<file path="config.mk">
export PLATFORM = asap7
export DESIGN_NAME = ask_sym_src
export DESIGN_NICKNAME = d
export VERILOG_FILES = /design/src/rtl/ask_sym_src_pkg.sv /design/src/rtl/ask_sym_src_prbs15_2step.sv /design/src/rtl/ask_sym_src.sv
export SDC_FILE = /design/constraint.sdc
export NUM_CORES = 1
export LEC_CHECK = 0
export BUFFER_PORTS_ARGS = -buffer_cell BUFx2_ASAP7_75t_R
export CAP_MARGIN = 30
export CORE_ASPECT_RATIO = 0.9
export CORE_MARGIN = 1
export CORE_UTILIZATION = 50
export CORNER = BC
export CTS_CLUSTER_SIZE = 10
export DETAILED_ROUTE_END_ITERATION = 10
export GPL_ROUTABILITY_DRIVEN = 0
export PLACE_DENSITY = 0.73
export RECOVER_POWER = 50
export SLEW_MARGIN = 20
export SYNTH_ARGS = -nofsm -noshare
export SYNTH_HDL_FRONTEND = slang
export SYNTH_SLANG_ARGS = --single-unit
</file>
<file path="constraint.sdc">
# times in ps, capacitances in fF
create_clock -name sys_clk -period 290 [get_ports sys_clk]
set_input_delay 29 -clock sys_clk [delete_from_list [all_inputs] [get_ports sys_clk]]
set_output_delay 29 -clock sys_clk [all_outputs]
set_load 10 [all_outputs]
</file>
<file path="src/rtl/ask_sym_src_pkg.sv">
// ask_sym_src_pkg: shared definitions for the 4-ASK symbol source and the
// PRBS15 generator (mode encodings, FSM states, Gray symbol codes, LFSR taps).
package ask_sym_src_pkg;

  localparam logic [1:0] MODE_OFF   = 2'b00;
  localparam logic [1:0] MODE_PRBS  = 2'b01;
  localparam logic [1:0] MODE_IMP   = 2'b10;
  localparam logic [1:0] MODE_CONST = 2'b11;

  typedef enum logic [1:0] {
    S_OFF,
    S_PRBS,
    S_IMP,
    S_CONST
  } state_t;

  // Gray codes for the four amplitude levels; idle symbols report 00
  localparam logic [1:0] GRAY_NEG3 = 2'b00;
  localparam logic [1:0] GRAY_NEG1 = 2'b01;
  localparam logic [1:0] GRAY_POS1 = 2'b11;
  localparam logic [1:0] GRAY_POS3 = 2'b10;
  localparam logic [1:0] GRAY_IDLE = 2'b00;

  // x^15 + x^14 + 1, Fibonacci form
  localparam int unsigned PRBS_LEN   = 15;
  localparam int unsigned PRBS_TAP_A = 14;
  localparam int unsigned PRBS_TAP_B = 13;

  function automatic logic [PRBS_LEN-1:0] prbs15_step(input logic [PRBS_LEN-1:0] s);
    return {s[PRBS_LEN-2:0], s[PRBS_TAP_A] ^ s[PRBS_TAP_B]};
  endfunction

endpackage

</file>
<file path="src/rtl/ask_sym_src_prbs15_2step.sv">
// prbs15_2step: PRBS15 generator that advances two bits per enable.
// b1/b0 show the next two output bits (b1 first) from the current state,
// so the consumer uses them in the same cycle it asserts en.
module prbs15_2step
  import ask_sym_src_pkg::*;
#(
  parameter logic [PRBS_LEN-1:0] SEED = 15'h7FFF
) (
  input  logic sys_clk,
  input  logic rst,
  input  logic load,
  input  logic en,
  output logic b1,
  output logic b0
);

  logic [PRBS_LEN-1:0] lfsr_q;
  logic [PRBS_LEN-1:0] lfsr_d;
  logic [PRBS_LEN-1:0] lfsr_mid;

  // Two single-bit steps per enable; seed load has priority over stepping
  always_comb begin
    lfsr_mid = prbs15_step(lfsr_q);
    b1       = lfsr_q[PRBS_TAP_A];
    b0       = lfsr_mid[PRBS_TAP_A];
    lfsr_d   = lfsr_q;
    if (load) begin
      lfsr_d = SEED;
    end else if (en) begin
      lfsr_d = prbs15_step(lfsr_mid);
    end
  end

  // LFSR state register, reloads the seed on reset
  always_ff @(posedge sys_clk) begin
    if (rst) begin
      lfsr_q <= SEED;
    end else begin
      lfsr_q <= lfsr_d;
    end
  end

endmodule

</file>
<file path="src/rtl/ask_sym_src.sv">
// ask_sym_src: 4-ASK / impulse / constant symbol source with upsampling to
// the sample rate, feeding the pulse-shaping filter input.
// Optional build macro ZOH_UPSAMPLE_EN: hold the symbol between boundaries
// (zero-order hold) instead of zero-stuffing.
module ask_sym_src
  import ask_sym_src_pkg::*;
#(
  parameter int                       WIDTH      = 18,
  parameter logic signed [WIDTH-1:0]  LEVEL_A    = 18'sd21845,
  parameter logic [PRBS_LEN-1:0]      LFSR_SEED  = 15'h7FFF,
  parameter int                       IMP_PERIOD = 64
) (
  input  logic                    sys_clk,
  input  logic                    rst,
  input  logic                    sam_clk_en,
  input  logic                    sym_clk_en,
  input  logic [1:0]              mode,
  output logic signed [WIDTH-1:0] x_out,
  output logic                    sym_strobe,
  output logic [1:0]              sym_bits
);

  localparam int CNT_W = (IMP_PERIOD > 2) ? $clog2(IMP_PERIOD) : 1;
  localparam logic signed [WIDTH-1:0] SMAX = {1'b0, {(WIDTH-1){1'b1}}};
  localparam logic signed [WIDTH-1:0] SMIN = {1'b1, {(WIDTH-1){1'b0}}};

  state_t state_q, state_d;

  logic                    sb;
  logic                    prbs_b1, prbs_b0, prbs_en;
  logic [CNT_W-1:0]        cnt_q, cnt_d, cnt_cur;
  logic                    enter_imp;
  logic signed [WIDTH+1:0] a_ext, a3_ext;
  logic signed [WIDTH-1:0] lvl_1, lvl_3;
  logic signed [WIDTH-1:0] sym_val;
  logic [1:0]              sym_bits_val;
  logic signed [WIDTH-1:0] x_q, x_d;
  logic                    strobe_q, strobe_d;
  logic [1:0]              bits_q, bits_d;

  assign sb      = sam_clk_en & sym_clk_en;
  assign prbs_en = sb && (state_d == S_PRBS);

  prbs15_2step #(
    .SEED(LFSR_SEED)
  ) u_prbs (
    .sys_clk(sys_clk),
    .rst    (rst),
    .load   (1'b0),
    .en     (prbs_en),
    .b1     (prbs_b1),
    .b0     (prbs_b0)
  );

  // Amplitude levels: 3a formed with two guard bits, then saturated to WIDTH
  always_comb begin
    a_ext  = {{2{LEVEL_A[WIDTH-1]}}, LEVEL_A};
    a3_ext = (a_ext <<< 1) + a_ext;
    lvl_1  = LEVEL_A;
    if (a3_ext > SMAX) begin
      lvl_3 = SMAX;
    end else if (a3_ext < SMIN) begin
      lvl_3 = SMIN;
    end else begin
      lvl_3 = a3_ext[WIDTH-1:0];
    end
  end

  // FSM state register
  always_ff @(posedge sys_clk) begin
    if (rst) begin
      state_q <= S_OFF;
    end else begin
      state_q <= state_d;
    end
  end

  // Next state: mode is sampled only at a symbol boundary
  always_comb begin
    state_d = state_q;
    if (sb) begin
      case (mode)
        MODE_OFF:   state_d = S_OFF;
        MODE_PRBS:  state_d = S_PRBS;
        MODE_IMP:   state_d = S_IMP;
        MODE_CONST: state_d = S_CONST;
        default:    state_d = S_OFF;
      endcase
    end
  end

  // Symbol value and Gray bits; decoded from state_d so the symbol at the
  // boundary where the mode changes already follows the new mode
  always_comb begin
    enter_imp    = (state_d == S_IMP) && (state_q != S_IMP);
    cnt_cur      = enter_imp ? '0 : cnt_q;
    sym_val      = '0;
    sym_bits_val = GRAY_IDLE;
    case (state_d)
      S_PRBS: begin
        sym_bits_val = {prbs_b1, prbs_b0};
        case ({prbs_b1, prbs_b0})
          GRAY_NEG3: sym_val = -lvl_3;
          GRAY_NEG1: sym_val = -lvl_1;
          GRAY_POS1: sym_val = lvl_1;
          default:   sym_val = lvl_3;
        endcase
      end
      S_IMP: begin
        if (cnt_cur == '0) begin
          sym_val      = lvl_3;
          sym_bits_val = GRAY_POS3;
        end
      end
      S_CONST: begin
        sym_val      = lvl_3;
        sym_bits_val = GRAY_POS3;
      end
      default: begin
        sym_val      = '0;
        sym_bits_val = GRAY_IDLE;
      end
    endcase
  end

  // Upsampling datapath and impulse counter next values
  always_comb begin
    x_d      = x_q;
    strobe_d = sb;
    bits_d   = bits_q;
    cnt_d    = cnt_q;
    if (sb) begin
      x_d    = sym_val;
      bits_d = sym_bits_val;
      if (state_d == S_IMP) begin
        cnt_d = (cnt_cur == CNT_W'(IMP_PERIOD - 1)) ? '0 : cnt_cur + CNT_W'(1);
      end
    end else if (sam_clk_en) begin
`ifdef ZOH_UPSAMPLE_EN
      x_d = x_q;
`else
      x_d = '0;
`endif
    end
  end

  // Output and counter registers
  always_ff @(posedge sys_clk) begin
    if (rst) begin
      x_q      <= '0;
      strobe_q <= 1'b0;
      bits_q   <= '0;
      cnt_q    <= '0;
    end else begin
      x_q      <= x_d;
      strobe_q <= strobe_d;
      bits_q   <= bits_d;
      cnt_q    <= cnt_d;
    end
  end

  assign x_out      = x_q;
  assign sym_strobe = strobe_q;
  assign sym_bits   = bits_q;

endmodule

</file>
Word-level counts from Yosys, hierarchy flattened
Index checks and enable logic that the tools add are counted.
{"block": "totals", "register_bits": 44, "latchBits": 0, "mem_bits_rw": 0, "romBits": 0, "mem_count": 0}
{"block": "op_classes", "n_addsub": 1, "multipliers": 0, "div_mod_pow": 0, "n_lt_le_gt_ge": 0, "n_eq_ne": 10, "shift": 0, "muxes": 11, "bitwise": 3, "reduce_logical": 7}
{"operator": "$pmux W18 S3", "count": 2}
{"operator": "$mux W18", "count": 2}
{"operator": "$mux W16", "count": 1}
{"operator": "$mux W6", "count": 2}
{"operator": "$eq A2 B2 Y1 const B", "count": 5}
{"operator": "$pmux W2 S4", "count": 1}
{"operator": "$add A6 B1 Y6 const B", "count": 1}
{"operator": "$eq A2 B1 Y1 const B", "count": 3}
{"operator": "$eq A6 B6 Y1 const B", "count": 1}
{"operator": "$logic_not A6 Y1", "count": 1}
{"operator": "$pmux W2 S3", "count": 1}
{"operator": "$logic_not A2 Y1", "count": 2}
{"operator": "$mux W2", "count": 2}
{"operator": "$logic_and A1 B1 Y1", "count": 2}
{"operator": "$ne A2 B2 Y1 const B", "count": 1}
{"operator": "$reduce_and A2 Y1", "count": 1}
{"operator": "$reduce_bool A2 Y1", "count": 1}
{"operator": "$xor A1 B1 Y1", "count": 2}
{"operator": "$and A1 B1 Y1", "count": 1}

Logic depth before layout (Yosys ltp)
Gate-level depths: netlist (run 1).
{"block": "depth", "word_depth": 10, "mapped_depth": 7, "ltp_nobuf": 4}

By module
A second synthesis (run 1) with hierarchy kept.
{"block": "unflattened", "hier_cells": 182, "hier_area_um2": 22.351}
{"module": "ask_sym_src", "n_inst": 1, "cells_per_inst": 113, "area_per_inst_um2": 13.151}
{"module": "prbs15_2step", "n_inst": 1, "cells_per_inst": 69, "area_per_inst_um2": 9.200}

Worst setup path after synthesis (run 1)
No wires, ideal clock.
{"block": "synth_path", "kind": "in2reg", "startpoint": "input sym_clk_en", "endpoint": "register cnt_q[5]", "arrival_time_ps": 135.8, "t_required_ps": 276.0, "setup_slack_ps": 140.1, "cell_stages": 6, "path_buffers": 2, "path_cell_list": "BUFx4f > NAND3x2 > OR4x1 > BUFx6f > OR4x1 > AOI21x1"}
{"block": "synth_between", "elab_chain_cells": 7, "elab_cells_between_ends": 9, "classes_between": "1 x add/sub; 2 x eq/ne; 3 x mux; 1 x bitwise; 2 x reduce/logical"}
{"item": "start, declared", "line": "ask_sym_src.sv:16", "text": "input logic sym_clk_en,"}
{"item": "$and A1 B1 Y1 *", "line": "ask_sym_src.sv:41", "text": "assign sb = sam_clk_en & sym_clk_en;"}
{"item": "$mux W2", "line": "ask_sym_src.sv:81", "text": "if (sb) begin"}
{"item": "$eq A2 B2 Y1", "line": "ask_sym_src.sv:95, ask_sym_src.sv:135"}
{"item": "$logic_and A1 B1 Y1", "line": "ask_sym_src.sv:95", "text": "enter_imp = (state_d == S_IMP) && (state_q != S_IMP);"}
{"item": "$mux W6", "line": "ask_sym_src.sv:96", "text": "cnt_cur = enter_imp ? '0 : cnt_q;"}
{"item": "$add A6 B1 Y6 or $eq A6 B6 Y1 (tied branches)", "line": "ask_sym_src.sv:136", "text": "cnt_d = (cnt_cur == CNT_W'(IMP_PERIOD - 1)) ? '0 : cnt_cur + CNT_W'(1);"}
{"item": "$mux W6", "line": "ask_sym_src.sv:136"}
{"item": "end signal, assigned", "line": "ask_sym_src.sv:158", "text": "cnt_q <= cnt_d;"}
{"item": "end, declared", "line": "ask_sym_src.sv:31", "text": "logic [CNT_W-1:0] cnt_q, cnt_d, cnt_cur;"}
Mark *: on every way between the ends. The rest lies on a longest branch, timed or not.
A chain may end at the register's enable or synchronous reset.

Worst setup path in the final report (run 1)
{"block": "layout_path", "startpoint": "register state_q[0]", "endpoint": "register cnt_q[5]"}
{"block": "layout_between", "elab_chain_cells": 6, "elab_cells_between_ends": 9, "classes_between": "1 x add/sub; 3 x eq/ne; 3 x mux; 2 x reduce/logical"}
{"item": "start, declared", "line": "ask_sym_src.sv:27", "text": "state_t state_q, state_d;"}
{"item": "start signal, assigned", "line": "ask_sym_src.sv:74", "text": "state_q <= state_d;"}
{"item": "$mux W2", "line": "ask_sym_src.sv:81"}
{"item": "$eq A2 B2 Y1", "line": "ask_sym_src.sv:95, ask_sym_src.sv:135"}
{"item": "$logic_and A1 B1 Y1", "line": "ask_sym_src.sv:95"}
{"item": "$mux W6", "line": "ask_sym_src.sv:96"}
{"item": "$add A6 B1 Y6 or $eq A6 B6 Y1 (tied branches)", "line": "ask_sym_src.sv:136"}
{"item": "$mux W6", "line": "ask_sym_src.sv:136"}
Parallel ways exist; a longest one is shown, timed or not.

==> results.json, run 1 <==
{
  "worstHoldStart": "sym_clk_en",
  "numCtsBuffers": 5,
  "hold_buffers": 0,
  "seq_area_frac_synth_pct": 39.50,
  "critPathRequiredTime_ps": 314,
  "fill_cells": 214,
  "syn_inst": 173,
  "port_buffers": 26,
  "worst_pin_slew_ps": 110.0,
  "multi_input_area_um2": 10.29,
  "syn_nets": 179,
  "grt.overflow.total": 0,
  "core.rowCount": 23,
  "reg2reg_from": "state_q[0]",
  "drive_gt1_share_pct": 29.67,
  "area_delta_synth_final_pct": 7.505,
  "crit_arrival_ps": 189,
  "whs_ps": 12.32,
  "r2r-end": "cnt_q[5]",
  "worst_setup_path_end_kind": "flop",
  "cts_root_buf": "BUFx2",
  "critical_path_class": "flop to flop",
  "cts_tree": "done",
  "drt_pass1_iterations": 2,
  "dp_hpwl_um": 242.6,
  "drt_iter0_drc": 46,
  "pin_count": 27,
  "synth_cell_types": 26,
  "finalSetupViolations": 0,
  "final_nets": 187,
  "wl_um": 332,
  "postSynthAreaPerCell_um2": 0.1280,
  "preCtsSetupSlack_ps": 101.5,
  "hold_violations": 0,
  "netlist_area_um2": 22.15,
  "remaining_drc_errors": 0,
  "worstSkewPairLatency_ps": 37,
  "die_y_um": 8.314,
  "yosys_warnings": 1,
  "min_period_ps": 165.4,
  "post_cts_resized": 0,
  "dieArea_um2": 74.95,
  "hold_depth": 2,
  "grt_pass1_wl_um": 552,
  "p_per_area_nw_per_um2": 13320,
  "grt_max_degree": 26,
  "fin_util_pct": 55.04,
  "avgRoutedWirePerCell_um": 1.456,
  "outcome": "complete, no violations",
  "grt_setup_unrepaired": "no",
  "p_leak_nw": 14.34,
  "mostFrequentLayoutCell": "BUFx2",
  "cap_viol_max_count": 0,
  "cts_sinks": 30,
  "worstRegToRegCells": 4,
  "hold_end": "sym_strobe",
  "seqCellArea_um2": 8.748,
  "skew_ps": 3.963,
  "core_area_um2": 43.26,
  "r2r_slack_ps": 125,
  "fin_ws_ps": 124.6,
  "synth_seq_cells": 30,
  "track_usage_pct": 5.931,
  "via_per_inst": 5.899,
  "maxSlewHeadroom_pct": 65.63,
  "crit_fanout": 8,
  "mostFrequentLayoutCells": "32 x BUFx2, 31 x NAND2x1, 30 x DFFHQNx1",
  "grt_pass1_vias": 1253,
  "fmax_mhz": 6045,
  "startpoint_type": "flop",
  "start_util_pct": 51.20,
  "clk_pin_slew_ps": 22,
  "vias": 1345,
  "min_path_type": "input port to flop",
  "fp.dieW_um": 9.015,
  "cts_buffer_depth": 2,
  "post-cts-setup-buffer-count": 0,
  "finalCritPeriodShare_pct": 57.04,
  "final_antenna_net_count": 0,
  "ir_drop_mv": 4.246,
  "antenna_cells": 0,
  "final_max_slew_viol_count": 0,
  "setup_tns_ps": 0,
  "h-tree-depth": 2
}
[Yosys cell counts]
cell,n,area share [%]
AND2x2,2,0.79
DFFHQNx1,30,39
OR5x1,1,0.53
BUFx6f,5,3.3
NAND2x1,31,12
BUFx2,19,6.3
XNOR2x2,1,0.72
NOR2x1,2,0.79
AOI221x1,1,0.92
AO22x1,1,0.59
NOR3x1,3,2.2
OR3x1,3,1.2
OA21x2,8,3.7
OA211x2,2,1.1
NAND3x2,2,2.6
OR2x4,1,0.53
OAI21x1,2,1.1
OR2x2,2,0.79
INVx1,17,3.4
AO21x1,20,7.9
XOR2x2,1,0.72
OR4x1,3,1.4
BUFx4f,1,0.53
AND3x1,6,2.4
AOI21x1,7,3.7
OA22x2,2,1.3
[power by group]
part / leakage, nW / switching [mW] / total, mW / internal [mW]
registers: 4.32 / 0.00259 / 0.161 / 0.158
clock network: 0.576 / 0.0533 / 0.112 / 0.0589
logic: 9.45 / 0.0325 / 0.0444 / 0.0119
total: 14.3 / 0.0883 / 0.317 / 0.229
[metrics by stage]
| step | instances | power (mW) | instance area [um2] |
|---|---|---|---|
| 2_1_floorplan | 173 | 0.2086 | 22.15 |
| 3_3_place_gp | 220 | 0.2117 | 23.15 |
| 3_5_place_dp | 220 | 0.2120 | 23.15 |
| 4_1_cts | 228 | 0.3188 | 23.94 |
| 5_1_grt | 228 | 0.3248 | 23.81 |
| 6_report | 228 | 0.3171 | 23.81 |
[layout make-up]
| class | instances | area share, % |
|---|---|---|
| Tap cell | 46 | 5.634 |
| Clock buffer | 8 | 3.307 |
| Multi-Input combinational cell | 101 | 43.23 |
| Inverter | 17 | 3.123 |
| Sequential cell | 30 | 36.74 |
| Timing Repair Buffer | 26 | 7.961 |
[critical path, stage by stage (launching register included)]
cell	delay [ps]
DFFHQNx1	58
INVx1	10
OR4x1	41
OR4x1	32
AOI21x1	9
[sequential cells by signal (all words and copies together) (netlist names)]
signal	count
sym_strobe	1
cnt_q	6
x_out	4
state_q	2
sym_bits	2
u_prbs.lfsr_q	15
[cell families after synthesis]
group | count (synthesis) | synth area share [%]
buffers and inverters | 42 | 13.43
AND/OR/NAND/NOR | 56 | 25.41
AO/OA/AOI/OAI | 43 | 20.21
XOR/XNOR | 2 | 1.448
flip-flops | 30 | 39.50
[routing by layer]
layer | vias to the layer above | global-route usage, % | wire, um
M2 | 702 | 13.33 | 131
M6 | 0 | 0 | 0
M7 | - | 0 | 0
M5 | 0 | 1.819 | 11
M1 | 564 | - | -
M4 | 10 | 3.448 | 39
M3 | 69 | 10.63 | 149
[worst max-delay path by stage]
stage | to | cells past startpoint | slack [ps] | startpoint
3_5_place_dp | x_out[16] | 5 | 101 | sam_clk_en
6_report | cnt_q[5] | 4 | 125 | state_q[0]
3_3_place_gp | x_out[16] | 5 | 103 | sam_clk_en
5_1_grt | cnt_q[5] | 4 | 121 | state_q[0]
2_1_floorplan | cnt_q[5] | 6 | 140 | sym_clk_en
4_1_cts | cnt_q[5] | 4 | 127 | state_q[0]
(Power assumes the default switching activity.)
==> run 2, diff against run 1 <==
==> constraint.sdc (replaced) <==
# times in ps, capacitances in fF
create_clock -name sys_clk -period 170 [get_ports sys_clk]
set_input_delay 17 -clock sys_clk [delete_from_list [all_inputs] [get_ports sys_clk]]
set_output_delay 17 -clock sys_clk [all_outputs]
set_load 10 [all_outputs]
==> run 2 against run 1 <==
Effect of this change:
- worst setup slack got worse by 100 ps
- flip-flop and latch count did not move
- critical path type unchanged
- non-clock buffer count grew 7
- critical endpoint is now x_out[0]
- sequential power grew 70%
==> results.json, run 2 (same netlist as run 1, synthesis figures left out) <==
{
  "drive_gt1_share_pct": 32.28,
  "fmax_mhz": 6661,
  "cts_tree": "done",
  "core_area_um2": 43.26,
  "worstRegToRegCells": 4,
  "critPathRequiredTime_ps": 194,
  "multi_input_area_um2": 10.29,
  "swShare_pct": 27.57,
  "worstSkewPairLatency_ps": 36,
  "clock_power_share_pct": 34.9,
  "p_leak_nw": 15.05,
  "cts_buffer_depth": 2,
  "core.rowCount": 23,
  "grt.overflow.total": 0,
  "hold_end": "sym_strobe",
  "reg2reg_from": "cnt_q[1]",
  "startpoint_type": "flop",
  "drt_iter0_drc": 10,
  "min_path_type": "input port to flop",
  "numCtsBuffers": 5,
  "outcome": "complete, no violations",
  "grt_max_degree": 18,
  "worst_pin_slew_ps": 64.48,
  "cts_root_buf": "BUFx2",
  "ir_drop_mv": 6.376,
  "antenna_cells": 0,
  "clk_pin_slew_ps": 21,
  "drt_pass1_iterations": 2,
  "skew_ps": 3.140,
  "start_util_pct": 51.20,
  "post_cts_resized": 0,
  "p_per_area_nw_per_um2": 22200,
  "r2r-end": "x_out[0]",
  "wl_um": 344,
  "remaining_drc_errors": 0,
  "largest_reg_flops": 15,
  "vias": 1420,
  "fin_ws_ps": 19.88,
  "p_switching_mw": 0.1497,
  "die_y_um": 8.314,
  "hold_violations": 0,
  "post-cts-setup-buffer-count": 0,
  "h-tree-depth": 2,
  "comb_power_share_pct": 14.9,
  "finalSetupViolations": 0,
  "grt_pass1_vias": 1338,
  "mostFrequentLayoutCell": "BUFx2",
  "dieArea_um2": 74.95,
  "final_max_slew_viol_count": 0,
  "preCtsSetupSlack_ps": 16.09,
  "maxSlewHeadroom_pct": 79.85,
  "via_per_inst": 6.043,
  "worst_setup_path_end_kind": "flop",
  "finalCritPeriodShare_pct": 88.31,
  "track_usage_pct": 6.108,
  "fill_cells": 220,
  "cap_viol_max_count": 0,
  "setup_tns_ps": 0,
  "min_period_ps": 150.1,
  "mostFrequentLayoutCells": "34 x BUFx2, 31 x NAND2x1, 30 x DFFHQNx1",
  "worstHoldStart": "sym_clk_en",
  "grt_setup_unrepaired": "no",
  "fp.dieW_um": 9.015,
  "dp_hpwl_um": 265.1,
  "grt_pass1_wl_um": 577,
  "avgRoutedWirePerCell_um": 1.464,
  "crit_arrival_ps": 174,
  "area_delta_synth_final_pct": 10.40,
  "seqPwrFrac_pct": 50.2,
  "hold_depth": 2,
  "cts_sinks": 30,
  "fin_util_pct": 56.52,
  "r2r_slack_ps": 20,
  "p_int_mw": 0.3932,
  "critical_path_class": "flop to flop",
  "crit_fanout": 4,
  "final_antenna_net_count": 0,
  "regMostFlops": "u_prbs.lfsr_q",
  "pin_count": 27,
  "final_nets": 194,
  "seqCellArea_um2": 8.748,
  "port_buffers": 26
}
-- run 2: cell types whose count changed in the layout (fill, tap and decap cells not counted), sizes merged --
cell  change
BUF       +7
-- run 2: worst max path at each step --
stage | end | cells after the start | start | slack [ps]
after floorplan | cnt_q[5] | 5 | state_q[0] | 21
after global placement | cnt_q[5] | 5 | sam_clk_en | 18
after detailed placement | cnt_q[5] | 5 | sam_clk_en | 16
after CTS | x_out[1] | 2 | x_out[15] | 21
after global routing | x_out[1] | 2 | x_out[15] | 16
final | x_out[0] | 4 | cnt_q[1] | 20
-- run 2: area by class of cell --
class / count / share of cell area, %
Clock buffer: 8 / 3.220
Multi-Input combinational cell: 101 / 42.10
Inverter: 17 / 3.041
Timing Repair Buffer: 33 / 10.38
Tap cell: 46 / 5.486
Sequential cell: 30 / 35.78
-- run 2: through the flow --
| stage | hold slack, ps | std cells | instance area (um2) | total power, mW |
|---|---|---|---|---|
| floorplan | 24.93 | 173 | 22.15 | 0.3559 |
| global placement | 37.39 | 226 | 23.74 | 0.3645 |
| detailed placement | 38.18 | 226 | 23.74 | 0.3652 |
| CTS | 1.672 | 235 | 24.60 | 0.5470 |
| global route | -0.5719 | 235 | 24.45 | 0.5546 |
| finish | 1.268 | 235 | 24.45 | 0.5429 |
-- run 2: repair_timing --
action / 4_1_cts / 5_1_grt
endpoints found under the hold margin: 5 / 0
setup endpoints to repair: 0 / 0
hold buffers: 1 / 0
-- run 2: worst max-delay path, cell delays in order, from the launching register on --
cell      delay (ps)
DFFHQNx1          47
INVx1             16
OR5x1             32
AO21x1            28
AOI221x1          14
-- run 2: power groups by stage --
stage / registers, mW / clock network, mW / logic [mW]
after floorplan: 0.283 / 0 / 0.0726
after global placement: 0.284 / 0 / 0.0809
after detailed placement: 0.284 / 0 / 0.0816
after CTS: 0.273 / 0.192 / 0.0822
after global routing: 0.273 / 0.199 / 0.0831
final: 0.273 / 0.189 / 0.0808
-- run 2: routing by layer --
metal | GRT usage [%] | up-vias | routed length (um)
M1 | - | 578 | -
M2 | 13.32 | 760 | 137
M3 | 11.62 | 72 | 160
M4 | 3.166 | 10 | 38
M5 | 1.819 | 0 | 7
M6 | 0 | 0 | 0
M7 | 0 | - | 0
